## src/rtl/ram_arb_pkg.sv

```systemverilog
// Shared definitions for the two-port single-port-RAM arbiter.
//   - FSM state encodings (ST_IDLE / ST_ACC / ST_RESP)
//   - Requester port identifiers (PORT0 / PORT1)
//   - RAM operation codes (OP_READ / OP_WRITE)
package ram_arb_pkg;

  typedef enum logic [1:0] {
    ST_IDLE = 2'd0,
    ST_ACC  = 2'd1,
    ST_RESP = 2'd2
  } state_e;

  localparam logic PORT0 = 1'b0;
  localparam logic PORT1 = 1'b1;

  localparam logic OP_READ  = 1'b0;
  localparam logic OP_WRITE = 1'b1;

endpackage

```

## src/rtl/rr_arb2.sv

```systemverilog
// Two-requester combinational arbiter.
// Ports:
//   req0, req1  in  : request lines
//   last_gnt    in  : port granted most recently
//   gnt_valid   out : at least one request present
//   gnt_id      out : winning port
// Build option: RAM_ARB_FIXED_PRIO_EN defined -> port 0 always wins contention and
// last_gnt is ignored; undefined (default) -> round-robin, the port other than last_gnt
// wins contention.
module rr_arb2
  import ram_arb_pkg::*;
(
  input  logic req0,
  input  logic req1,
  input  logic last_gnt,
  output logic gnt_valid,
  output logic gnt_id
);

  assign gnt_valid = req0 | req1;

`ifdef RAM_ARB_FIXED_PRIO_EN
  logic unused_last_gnt;
  assign unused_last_gnt = last_gnt;

  always_comb begin
    gnt_id = req0 ? PORT0 : PORT1;
  end
`else
  always_comb begin
    gnt_id = PORT0;
    if (req0 && req1) begin
      gnt_id = (last_gnt == PORT0) ? PORT1 : PORT0;
    end else if (req1) begin
      gnt_id = PORT1;
    end
  end
`endif

endmodule

```

## src/rtl/sp_ram_arbiter.sv

```systemverilog
// Shares one single-port RAM between two req/ack requesters, one access at a time.
// Each access takes three cycles: IDLE (arbitrate + latch), ACC (RAM access on the edge
// leaving ACC), RESP (ack pulse to the owner, read data presented).
// Ports:
//   clk, rst                     : clock, synchronous active-high reset
//   req0/wr_rdn0/addr0/w_data0   : port 0 request, op, address, write data
//   ack0                         : port 0 completion pulse
//   req1/wr_rdn1/addr1/w_data1   : port 1 equivalents, ack1
//   r_data                       : read data, meaningful only while an ack is high
//   busy                         : FSM not in IDLE
//   ram_wr_rdn/ram_addr/ram_w_data: registered RAM inputs
//   ram_r_data                   : RAM registered read data
// Build option: RAM_ARB_FIXED_PRIO_EN selects fixed priority (port 0 wins) in rr_arb2.
module sp_ram_arbiter
  import ram_arb_pkg::*;
#(
  parameter int unsigned DATA_WIDTH = 8,
  parameter int unsigned ADDR_WIDTH = 3
) (
  input  logic                  clk,
  input  logic                  rst,
  input  logic                  req0,
  input  logic                  wr_rdn0,
  input  logic [ADDR_WIDTH-1:0] addr0,
  input  logic [DATA_WIDTH-1:0] w_data0,
  output logic                  ack0,
  input  logic                  req1,
  input  logic                  wr_rdn1,
  input  logic [ADDR_WIDTH-1:0] addr1,
  input  logic [DATA_WIDTH-1:0] w_data1,
  output logic                  ack1,
  output logic [DATA_WIDTH-1:0] r_data,
  output logic                  busy,
  output logic                  ram_wr_rdn,
  output logic [ADDR_WIDTH-1:0] ram_addr,
  output logic [DATA_WIDTH-1:0] ram_w_data,
  input  logic [DATA_WIDTH-1:0] ram_r_data
);

  state_e                state_q, state_d;
  logic                  owner_q, owner_d;
  logic                  last_gnt_q, last_gnt_d;
  logic                  ram_wr_rdn_q, ram_wr_rdn_d;
  logic [ADDR_WIDTH-1:0] ram_addr_q, ram_addr_d;
  logic [DATA_WIDTH-1:0] ram_w_data_q, ram_w_data_d;

  logic gnt_valid;
  logic gnt_id;

  rr_arb2 u_arb (
    .req0     (req0),
    .req1     (req1),
    .last_gnt (last_gnt_q),
    .gnt_valid(gnt_valid),
    .gnt_id   (gnt_id)
  );

  // State register. The RAM itself has no reset, so a write sitting in ACC on the
  // reset edge still commits; only the arbiter's view is cleared.
  always_ff @(posedge clk) begin
    if (rst) begin
      state_q      <= ST_IDLE;
      owner_q      <= PORT0;
      last_gnt_q   <= PORT1;
      ram_wr_rdn_q <= OP_READ;
      ram_addr_q   <= '0;
      ram_w_data_q <= '0;
    end else begin
      state_q      <= state_d;
      owner_q      <= owner_d;
      last_gnt_q   <= last_gnt_d;
      ram_wr_rdn_q <= ram_wr_rdn_d;
      ram_addr_q   <= ram_addr_d;
      ram_w_data_q <= ram_w_data_d;
    end
  end

  // Next-state logic.
  always_comb begin
    state_d      = state_q;
    owner_d      = owner_q;
    last_gnt_d   = last_gnt_q;
    ram_wr_rdn_d = ram_wr_rdn_q;
    ram_addr_d   = ram_addr_q;
    ram_w_data_d = ram_w_data_q;
    case (state_q)
      ST_IDLE: begin
        if (gnt_valid) begin
          state_d    = ST_ACC;
          owner_d    = gnt_id;
          last_gnt_d = gnt_id;
          if (gnt_id == PORT1) begin
            ram_wr_rdn_d = wr_rdn1;
            ram_addr_d   = addr1;
            ram_w_data_d = w_data1;
          end else begin
            ram_wr_rdn_d = wr_rdn0;
            ram_addr_d   = addr0;
            ram_w_data_d = w_data0;
          end
        end
      end
      ST_ACC: begin
        state_d = ST_RESP;
        // RAM samples the write on this same edge, so dropping it here is safe.
        ram_wr_rdn_d = OP_READ;
      end
      ST_RESP: begin
        state_d = ST_IDLE;
      end
      default: begin
        state_d = ST_IDLE;
      end
    endcase
  end

  // Outputs.
  always_comb begin
    ack0       = (state_q == ST_RESP) && (owner_q == PORT0);
    ack1       = (state_q == ST_RESP) && (owner_q == PORT1);
    busy       = (state_q != ST_IDLE);
    r_data     = ram_r_data;
    ram_wr_rdn = ram_wr_rdn_q;
    ram_addr   = ram_addr_q;
    ram_w_data = ram_w_data_q;
  end

endmodule

```

## config.mk

```make
export PLATFORM = ihp-sg13g2
export DESIGN_NAME = sp_ram_arbiter
export DESIGN_NICKNAME = d
export VERILOG_FILES = /design/src/rtl/ram_arb_pkg.sv /design/src/rtl/rr_arb2.sv /design/src/rtl/sp_ram_arbiter.sv
export SDC_FILE = /design/constraint.sdc
export NUM_CORES = 1
export LEC_CHECK = 0
export BUFFER_PORTS_ARGS = -buffer_cell sg13g2_buf_2
export CAP_MARGIN = 25
export CELL_PAD_IN_SITES_DETAIL_PLACEMENT = 1
export CELL_PAD_IN_SITES_GLOBAL_PLACEMENT = 1
export CORE_UTILIZATION = 35
export DETAILED_ROUTE_END_ITERATION = 6
export PLACE_DENSITY = 0.86
export SYNTH_ARGS = -nofsm -noshare
export SYNTH_HDL_FRONTEND = slang
export SYNTH_HIERARCHICAL = 1
export SYNTH_SLANG_ARGS = --single-unit
export TNS_END_PERCENT = 100
```

## constraint.sdc

```tcl
create_clock -name clk -period 1.08 [get_ports clk]
set_input_delay 0.216 -clock clk [delete_from_list [all_inputs] [get_ports clk]]
set_output_delay 0.216 -clock clk [all_outputs]
set_load 0.03 [all_outputs]
```

Word level (Yosys, flattened, before mapping)
Index checks and enable logic that the tools add are counted.
{"block": "classes", "n_eq_ne": 3, "mux": 10, "bitwise_logic": 2, "reduce_logical": 8}
{"op": "two-way mux 8 bit", "n": 1}
{"op": "two-way mux 1 bit", "n": 5}
{"op": "case mux 2 bit (2 select lines)", "n": 1}
{"op": "AND reduction 2 bit", "n": 2}
{"op": "nonzero test 2 bit", "n": 2}
{"op": "logical AND 1 bit", "n": 3}
{"op": "two-way mux 3 bit", "n": 1}
{"op": "== test 2 x 1 -> 1 bit, second input constant", "n": 1}
{"op": "== test 2 bit, second input constant", "n": 1}
{"op": "zero test 2 bit", "n": 1}
{"op": "two-way mux 2 bit", "n": 1}
{"op": "inequality test 2 bit, second input constant", "n": 1}
{"op": "case mux 1 bit (2 select lines)", "n": 1}
{"op": "inverter 1 bit", "n": 1}
{"op": "bitwise OR 1 bit", "n": 1}
{"block": "word_totals", "reg_bits": 16, "input_bits": 36, "out_inout_bits": 23}

Depth between registers and ports, before layout
{"block": "logic_depth", "word_depth": 5, "depth_mapped": 6, "ltp_nobuf": 5}

By module
Netlist, hierarchy kept.
{"module": "sp_ram_arbiter", "instances": 1, "cells_per_inst": 94, "area_per_inst_um2": 1763.6, "seq_area_each_um2": 783.8}
{"module": "rr_arb2", "instances": 1, "cells_per_inst": 3, "area_per_inst_um2": 23.6, "seq_area_each_um2": 0.0}

Least setup slack after synthesis
Ideal clock, no wire load.
{"block": "synth_path", "path_kind": "input -> register", "start": "in req1", "end": "reg ram_addr_q[2] (netlist: ram_addr[2])", "arrival_time_ns": 0.839, "required_ns": 0.952, "path_slack_ns": 0.113, "path_stages": 6, "cell_sequence": "inv_1 > a21oi_1 > buf_8 > mux2_1 > nor3_2 > nor3_2"}
{"block": "synth_via", "elab_chain_len": 3, "word_cells_on_any_way": 6, "cone_classes": "mux (3); bitwise (1); reduce/logical (2)"}
{"item": "start, declared", "line_no": "sp_ram_arbiter.sv:27", "source": "input logic req1,"}
{"item": "two-way mux 1 bit or logical AND 1 bit (tied branches)", "line_no": "rr_arb2.sv:34, rr_arb2.sv:32"}
{"item": "two-way mux 1 bit *", "line_no": "rr_arb2.sv:32", "source": "if (req0 && req1) begin"}
{"item": "named net gnt_id", "line_no": "sp_ram_arbiter.sv:48", "source": "logic gnt_id;"}
{"item": "two-way mux 3 bit *", "line_no": "sp_ram_arbiter.sv:92", "source": "if (gnt_id == PORT1) begin"}
{"item": "end signal, assigned", "line_no": "sp_ram_arbiter.sv:73", "source": "ram_addr_q <= ram_addr_d;"}
{"item": "end, declared", "line_no": "sp_ram_arbiter.sv:44", "source": "logic [ADDR_WIDTH-1:0] ram_addr_q, ram_addr_d;"}
The timed path passes the listed nets; every way through them passes the cells marked *.
A chain may end at the register's enable or synchronous reset.

Worst setup path after layout
{"block": "layout_path", "start": "reg state_q[1]", "end": "out busy"}
{"block": "layout_via", "elab_chain_len": 1}
{"item": "start, declared", "line_no": "sp_ram_arbiter.sv:40", "source": "state_e state_q, state_d;"}
{"item": "start signal, assigned", "line_no": "sp_ram_arbiter.sv:69", "source": "state_q <= state_d;"}
{"item": "nonzero test 2 bit", "line_no": "sp_ram_arbiter.sv:121", "source": "busy = (state_q != ST_IDLE);"}
{"item": "end, declared", "line_no": "sp_ram_arbiter.sv:33", "source": "output logic busy,"}
Every way passes these cells.

==> flow_summary_export.csv <==
group,metric,value,unit
power,pwr-share-comb,0.211,
power,total_power,0.001521,W
route,wl_metal4,36,um
floorplanning,initial_core_util,0.3697,
power,power_switching,0.0003404,W
global_routing,grt_max_degree,9,
yosys,avgSynthCellArea,18.42,sq um
route,drc,0,
outcome,status,"finished clean",
power,pwr-share-clk,0.200,
cts,clk_latency,180,ps
timing,max-slew-margin-rel,0.9271,
yosys,yosys.area.top_type_share,0.4386,
yosys,netlist_area,1787,sq um
floorplanning,num_io_pins,59,
power,internal-power,0.001180,W
route,metal2_length,2499,um
timing,fin_crit,994.8,ps
cells_and_area,layout.nets,195,
cts,cts_tree,"built",
route,ant_nets,0,
yosys,ys_seq_area_frac,0.4386,
route,drt-total-wl,4127,um
timing,slew_viol_final,0,
worst_setup_path,crit_type,"reg2out",
global_routing,grt-ovfl-total,0,
global_routing,grt_pass1_wl,6336,um
cts,ctsHoldBuffers,0,
timing,fmax,1005,MHz
cells_and_area,area_growth,27.82,%
yosys,ys_types,21,
cts,cts_buffer_depth,2,
yosys,yosys_warnings,4,
floorplanning,core,4834,sq um
cells_and_area,fill_cells,354,
timing,hold_violations,0,
timing,rsz0062_at_grt,"false",
route,vias_per_cell,5.268,
yosys,synth_top_cell_by_area,"dfrbpq_1",
floorplanning,taps,0,
timing,drv_fanout,0,
route,wl_metal3,1590,um
power,p_per_area,665.9,nW/um^2
worst_setup_path,required,860,ps
worst_setup_path,critPathLaunchType,"flip-flop",
cells_and_area,final_cells,157,
floorplanning,die_x,106.5,um
timing,worstMarginPinSlew,182.9,ps
route,firstDrtPassIters,4,
route,wl_per_cell,26.29,um
floorplanning,fp-row-count,18,
placed_design,numPlacedInstances,152,
power,ir_drop,2.195,mV
timing,timing.final.crit_share,0.9211,
cts,root_buffer,"buf_4",
floorplanning,fp.dieArea,11330,sq um
worst_hold_path,hold_class,"in2reg",
floorplanning,die_y,106.5,um
global_routing,grtUsageTotal,0.05372,
worst_setup_path,end_kind,"primary output",
job,max_cap_violations,0,
timing,fin_setup_tns,0,ps
cts,cts.repair.resized,0,
timing,fin_skew,3.747,ps
power,power_leakage,155.6,nW
cts,cts_setup_buffers,0,
cells_and_area,drive_gt1_frac,0.4522,
placed_design,dp_hpwl,3463,um
cells_and_area,diodes,0,
worst_setup_path,r2r_setup_slack,130,ps
placed_design,port_buffers,42,
cells_and_area,final_util,0.4726,
route,vias,827,
timing,setup_viol,0,
power,swShare,0.2238,
timing,fin_hold_ws,212.1,ps
yosys,netlist_instances,97,
yosys,synth_area_leaders,"dfrbpq_1 44%, nor3_2 13%, mux2_1 12%",
cts,clock-sinks,16,
placed_design,gp_congestion,0.5343,
global_routing,grt_pass1_vias,925,
cts,cts_made_buffers,5,
cts,htree_levels,2,
yosys,synth-seq-cells,16,
global_routing,antenna_found_initial,0,
worst_setup_path,crit_fanout,7,
route,drtIter0Drc,39,
cts,clk_pin_slew,40,ps
worst_setup_path,cp.arrival,780,ps
power,p_seq_frac,0.589,
==> flip-flops by register name, summed over array words and instances, names as in the netlist <==
name        count
ram_w_data      8
state_q         2
ram_wr_rdn      1
ram_addr        3
last_gnt_q      1
owner_q         1
==> power by group through the flow <==
stage	Sequential, W	Combinational, W	Clock [W]
6_report	0.000896	0.000322	0.000304
5_1_grt	0.000901	0.000348	0.000337
2_1_floorplan	0.000942	0.000206	0
4_1_cts	0.000897	0.000325	0.000313
3_3_place_gp	0.000901	0.000313	0
3_5_place_dp	0.000904	0.000324	0
==> cells in the mapped netlist <==
cell      instances
inv_1             2
buf_8             4
buf_1             9
nand3_1           2
nor2_1            1
and2_1            1
nor2b_1           2
nor3_2           14
a21oi_1          11
nand3b_1          1
nor2_2            1
buf_4             1
tiehi             1
o21ai_1           3
mux2_1           12
dfrbpq_1         16
a21oi_2           3
nor3_1           10
inv_2             1
inv_4             1
or2_1             1
==> path summary, 6_finish.rpt <==
| kind | from | end | cells after the start |
|---|---|---|---|
| max | state_q[1]$_SDFFE_PP0P_ | busy | 3 |
| min | rst | ram_w_data[0]$_SDFFE_PP0P_ | 2 |
| max reg2reg | state_q[1]$_SDFFE_PP0P_ | last_gnt_q$_SDFFE_PP1P_ | 5 |
| min reg2reg | ram_w_data[1]$_SDFFE_PP0P_ | ram_w_data[1]$_SDFFE_PP0P_ | 2 |
==> cells in the final DEF (no fill, tap or decap) <==
master,instances
o21ai_1,3
mux2_1,12
buf_8,1
buf_4,5
inv_4,1
or2_1,1
nor3_1,10
buf_2,45
a21oi_1,11
and2_1,1
buf_1,8
inv_2,1
tiehi,16
nor3_2,14
nand3_1,2
nor2b_1,2
nor2_1,1
dfrbpq_1,16
nand3b_1,1
nor2_2,1
a21oi_2,3
inv_1,2
==> routing by layer <==
metal   share of wire  global-route usage
Metal5              0                   0
Metal3           0.39             0.07058
Metal2           0.61              0.1541
Metal4         0.0087           0.0008684
==> cells by family after synthesis <==
group                  count (synthesis)  synth area share
AND/OR/NAND/NOR                       33            0.2264
buffers and inverters                 18            0.1137
flip-flops                            16            0.4386
AO/OA/AOI/OAI                         17           0.09543
other                                  1          0.004061
multiplexers                          12            0.1218
==> stage by stage <==
stage | cell area (sq um) | worst slack, ps
floorplan | 1896 | 112.8
global placement | 2212 | 81.86
detailed placement | 2212 | 37.38
CTS | 2284 | 72.88
global route | 2284 | 17.49
finish | 2284 | 85.24
==> worst max-delay path: stages, from the launching register on <==
cell and delay (ps):
dfrbpq_1 210, nor2_2 180, inv_4 90, buf_2 130
==> area by class of cell <==
| type | instances | area (sq um) | area share |
|---|---|---|---|
| repair buffers | 54 | 489.9 | 0.2145 |
| flip-flops and latches | 16 | 783.8 | 0.3431 |
| multi-input cells | 62 | 792.9 | 0.3471 |
| tie cells | 16 | 116.1 | 0.05083 |
| inverters | 4 | 29.03 | 0.01271 |
| clock buffers | 5 | 72.58 | 0.03177 |
Note: power is estimated with default switching activity, not from simulation.
